--- config.mk ---
export PLATFORM = ihp-sg13g2
export DESIGN_NAME = lfsr_ready_gen
export DESIGN_NICKNAME = d
export VERILOG_FILES = /design/src/rtl/sort_pkg.sv /design/src/rtl/lfsr_ready_gen.sv
export SDC_FILE = /design/constraint.sdc
export NUM_CORES = 1
export LEC_CHECK = 0
export BUFFER_PORTS_ARGS = -buffer_cell sg13g2_buf_2
export CAP_MARGIN = 20
export CORE_AREA = 30 30 93 96
export CTS_CLUSTER_DIAMETER = 120
export DETAILED_ROUTE_END_ITERATION = 6
export DIE_AREA = 0 0 123 126
export GPL_ROUTABILITY_DRIVEN = 0
export PLACE_DENSITY = 0.52
export SETUP_SLACK_MARGIN = 0.4
export SLEW_MARGIN = 20
export SYNTH_ARGS = -nofsm -noshare
export SYNTH_HDL_FRONTEND = slang
export SYNTH_SLANG_ARGS = --single-unit
--- constraint.sdc ---
create_clock -name clk_i -period 0.8 [get_ports clk_i]
set_input_delay 0.16 -clock clk_i [delete_from_list [all_inputs] [get_ports clk_i]]
set_output_delay 0.16 -clock clk_i [all_outputs]
set_load 0.02 [all_outputs]
--- src/rtl/sort_pkg.sv ---
// Shared types and constants for the sorted-packet checker.
// FSM states, error-bit positions, LFSR taps and the default-width result record.
package sort_pkg;

    typedef enum logic {
        IDLE_S   = 1'b0,
        IN_PKT_S = 1'b1
    } state_t;

    localparam int ORDER_ERR   = 0;
    localparam int FRAMING_ERR = 1;
    localparam int LEN_ERR     = 2;

    // Fibonacci taps 16,14,13,11 on a left-shifting register (bits 15,13,12,10)
    localparam logic [15:0] LFSR_TAPS = 16'hB400;

    localparam int DEF_LEN_W = 9;
    localparam int DEF_SUM_W = 17;

    typedef struct packed {
        logic [DEF_LEN_W-1:0] len;
        logic [DEF_SUM_W-1:0] sum;
        logic                 sorted;
        logic [2:0]           err;
    } pkt_result_t;

endpackage

--- src/rtl/lfsr_ready_gen.sv ---
// Registered sink-ready source: constant 1, or bit 0 of a free-running 16-bit LFSR.
// Zero inputs reach ready_o combinationally; the LFSR advances every cycle.
module lfsr_ready_gen
    import sort_pkg::*;
#(
    parameter logic [15:0] SEED = 16'hACE1
) (
    input  logic clk_i,
    input  logic arst_i,
    input  logic en_i,
    output logic ready_o
);

    logic [15:0] lfsr_q;
    logic [15:0] lfsr_nxt;

    assign lfsr_nxt = {lfsr_q[14:0], ^(lfsr_q & LFSR_TAPS)};

    // ready is loaded from the next LFSR value so it tracks the current LFSR[0]
    always_ff @(posedge clk_i or posedge arst_i) begin
        if (arst_i) begin
            lfsr_q  <= SEED;
            ready_o <= 1'b0;
        end else begin
            lfsr_q  <= lfsr_nxt;
            ready_o <= en_i ? lfsr_nxt[0] : 1'b1;
        end
    end

endmodule

==> results.env <==
IRDROPWORSTVDD_uV=3792
POST_ROUTE_CELLS_DRIVE_ABOVE_1_SHARE_PCT=28.89
FINAL-MAX-SLEW-VIOLATION-COUNT=0
MOST_FREQUENT_STANDARD_CELL_IN_THE_LAYOUT_EXCLUDING_FILL_AND_TAP_CELLS='sg13g2_dfrbpq_1'
RESULT_OF_THE_RUN='finished, final reports clean'
CLOCK-ROOT-BUFFER='sg13g2_buf_2'
DRT_DRC_VIOLATIONS_LEFT=0
FIRST_GLOBAL_VIAS=269
AVGVIACOUNTPERCELL=5.022
RELSLEWSLACK_PCT=95.64
END_OF_THE_WORST_HOLD_PATH='ready_o$_DFF_PP0_'
DRT_PRE_ANTENNA_ITERS=2
NETS=47
NUM_VIAS=226
MIN_FROM='en_i'
FINALWORSTPATHREQUIREDPERIOD_NS=0.6198
FLOORPLAN.DIE.HEIGHT_UM=126
CRIT_ARRIVAL_NS=0.68
INSERTION_DELAY_OF_THE_LATER_CLOCKED_PIN_IN_THE_WORST_SKEW_PAIR_NS=0.18
FINAL_UTIL_PCT=26.88
CRITICAL_R2R_LAUNCH='lfsr_q[12]$_DFF_PP0_'
AVGROUTEDWIREPERCELL_UM=21.33
START_KIND='register'
ACHIEVABLE-FREQUENCY_GHz=1.613
CTS_HTREE_LEVELS=2
GRT_OVERFLOW_TOTAL=0
FIN_WORST_HOLD_SLACK_NS=0.1103
CTS_INSERTED_BUFFERS=5
WORST_R2R_PATH_DEPTH=3
CTS.SINK_COUNT=17
DESIGN.DIE.AREA_UM2=15500
DETAILED_PLACE_HPWL_UM=599.4
FINALSETUPTNS_NS=0
RSZ0062_AT_GRT='true'
N_DIODES=0
YS.WARNINGS.COUNT=1
MOSTFREQUENTLAYOUTCELLS='15 x sg13g2_dfrbpq_1, 11 x sg13g2_inv_1, 9 x sg13g2_buf_2'
NUM_IO_PINS=4
CRITPATHCAPTURETYPE='register'
STARTING_DENSITY_OF_THE_CORE_PCT=23.26
DIE_X_UM=123
PLACEMENTROWS=17
YOSYS_REGISTER_BITS=17
PORT_BUFFERS=3
FINALWIRELENGTH_UM=960
POST_SYNTH.CELL_AREA_AVG_UM2=31.09
CTS-HOLD-FIX-BUFFERS=0
ROUTED.TOP_LAYER='Metal3'
SYNTH.NET_COUNT=33
SKEW_NS=0.001458
DETAILROUTE.WIRELENGTH.METAL4_UM=0
ANTENNA_FOUND_INITIAL=0
CTS_MAX_PATH_BUFFERS=2
TIMING.REG2REG.SETUP_SLACK_NS=0.18
DRT_FIRST_ITER_VIOLATIONS=4
ANTENNA_LEFT=0
DRV_FANOUT=0
GRT_UTIL_ALL_LAYERS_PCT=1.044
SYNTH_CELL_TYPE_COUNT=5
HP-CLASS='input port to register'
CELL_AREA_AFTER_SYNTHESIS_UM2=932.6
MAPPED_CELLS=30
MIN_PATH_CELLS=2
CORE_UM2=4010
STANDBY_LEAKAGE_POWER_nW=187.6
CRITICAL_PATH_PEAK_FANOUT=2
CLOCK_SLEW_AT_REPORTED_PATH_FFS_NS=0.05
WORST-SETUP-PATH-TYPE='register to register'
PIN_COUNT_OF_THE_BIGGEST_NET_ENTERING_GLOBAL_ROUTING=9
AREA_GROWTH_SYN_TO_LAYOUT_PCT=15.56
TAPS=0
MAXCAPVIOLATIONS=0
SYNTH_SEQ_AREA_SHARE_PCT=89.30
FINAL-SETUP-VIOL-COUNT=0
POWER_DENSITY_nW_PER_UM2=1316
FINAL_NUMBER_OF_HOLD_VIOLATING_ENDPOINTS=0
RR_ENDPOINT='ready_o$_DFF_PP0_'
DR_WL_METAL3_UM=572
POST-ROUTE-PERIOD-UTIL_PCT=77.48
NON_FILLER_CELLS_IN_THE_FINISHED_LAYOUT=45
GRT_PASS1_WL_UM=1569
WORST_SLEW_PIN_SLEW_NS=0.1092
WORST_EP_REQUIRED_TIME_NS=0.86
TRITONCTS='done'
PLACE.DETAILED.INSTANCES=35
WIRELENGTH_METAL2_UM=388
==> area by class of cell <==
| class | count | area [µm²] |
|---|---|---|
| Inverter | 9 | 54.43 |
| Fill cell | 270 | 2932 |
| Timing Repair Buffer | 7 | 74.39 |
| Sequential cell | 17 | 836.4 |
| Clock inverter | 3 | 16.33 |
| Clock buffer | 5 | 45.36 |
| Multi-Input combinational cell | 4 | 50.80 |
==> per-stage QoR <==
stage               total power, mW  worst slack (ns)  cell area (µm²)
finish                        1.418            0.1802             1078
global route                  1.465            0.1449             1078
CTS                           1.425            0.1790             1067
detailed placement            1.113            0.1958            983.4
global placement              1.113            0.1375            983.4
floorplan                     1.101            0.2498            938.0
==> synth_stat cells, drive strengths merged <==
library cell	count	area share (%)
nand2	1	0.78
xor2	1	1.6
dfrbpq	17	89
xnor2	2	3.1
inv	9	5.3
==> worst max-delay path by stage <==
stage                               startpoint                end  slack (ns)  cells past startpoint
after floorplan           lfsr_q[13]$_DFF_PP1_  ready_o$_DFF_PP0_        0.25                      3
after global placement    lfsr_q[12]$_DFF_PP0_  ready_o$_DFF_PP0_        0.14                      3
after detailed placement  lfsr_q[12]$_DFF_PP0_  ready_o$_DFF_PP0_        0.20                      3
after CTS                 lfsr_q[12]$_DFF_PP0_  ready_o$_DFF_PP0_        0.18                      3
after global routing      lfsr_q[12]$_DFF_PP0_  ready_o$_DFF_PP0_        0.14                      3
final                     lfsr_q[12]$_DFF_PP0_  ready_o$_DFF_PP0_        0.18                      3
==> what timing repair did <==
action                     in CTS  in global routing
setup endpoints to repair       3                  4
gates cloned                    0                  0
gates resized for setup         1                  2
setup buffers                   1                  1
pin swaps                       0                  2
==> cells by family (layout without fill, tap and decap cells) <==
logic type | after synthesis | in the layout | synth area share, %
buffers and inverters | 9 | 24 | 5.253
XOR/XNOR | 3 | 3 | 4.669
AND/OR/NAND/NOR | 1 | 1 | 0.7782
flip-flops | 17 | 17 | 89.30
==> state kept, by name (all words and copies together), names as in the netlist <==
signal   count
ready_o      1
lfsr_q      16
==> metal layers <==
layer	vias to the layer above	track usage, %
Metal1	125	-
Metal2	101	1.912
Metal3	0	2.206
Metal4	0	0
Metal5	-	0
==> report_power, final <==
part	total (mW)	internal (mW)	switching [mW]
Combinational	0.0247	0.0107	0.0140
Sequential	1.08	1.08	0.000851
Clock	0.315	0.135	0.179
==> critical path, stage by stage (launching register included) <==
cell and delay (ns):
sg13g2_dfrbpq_2 0.20, sg13g2_xor2_1 0.12, sg13g2_xnor2_1 0.13, sg13g2_nand2_1 0.06
(Power assumes the default switching activity.)
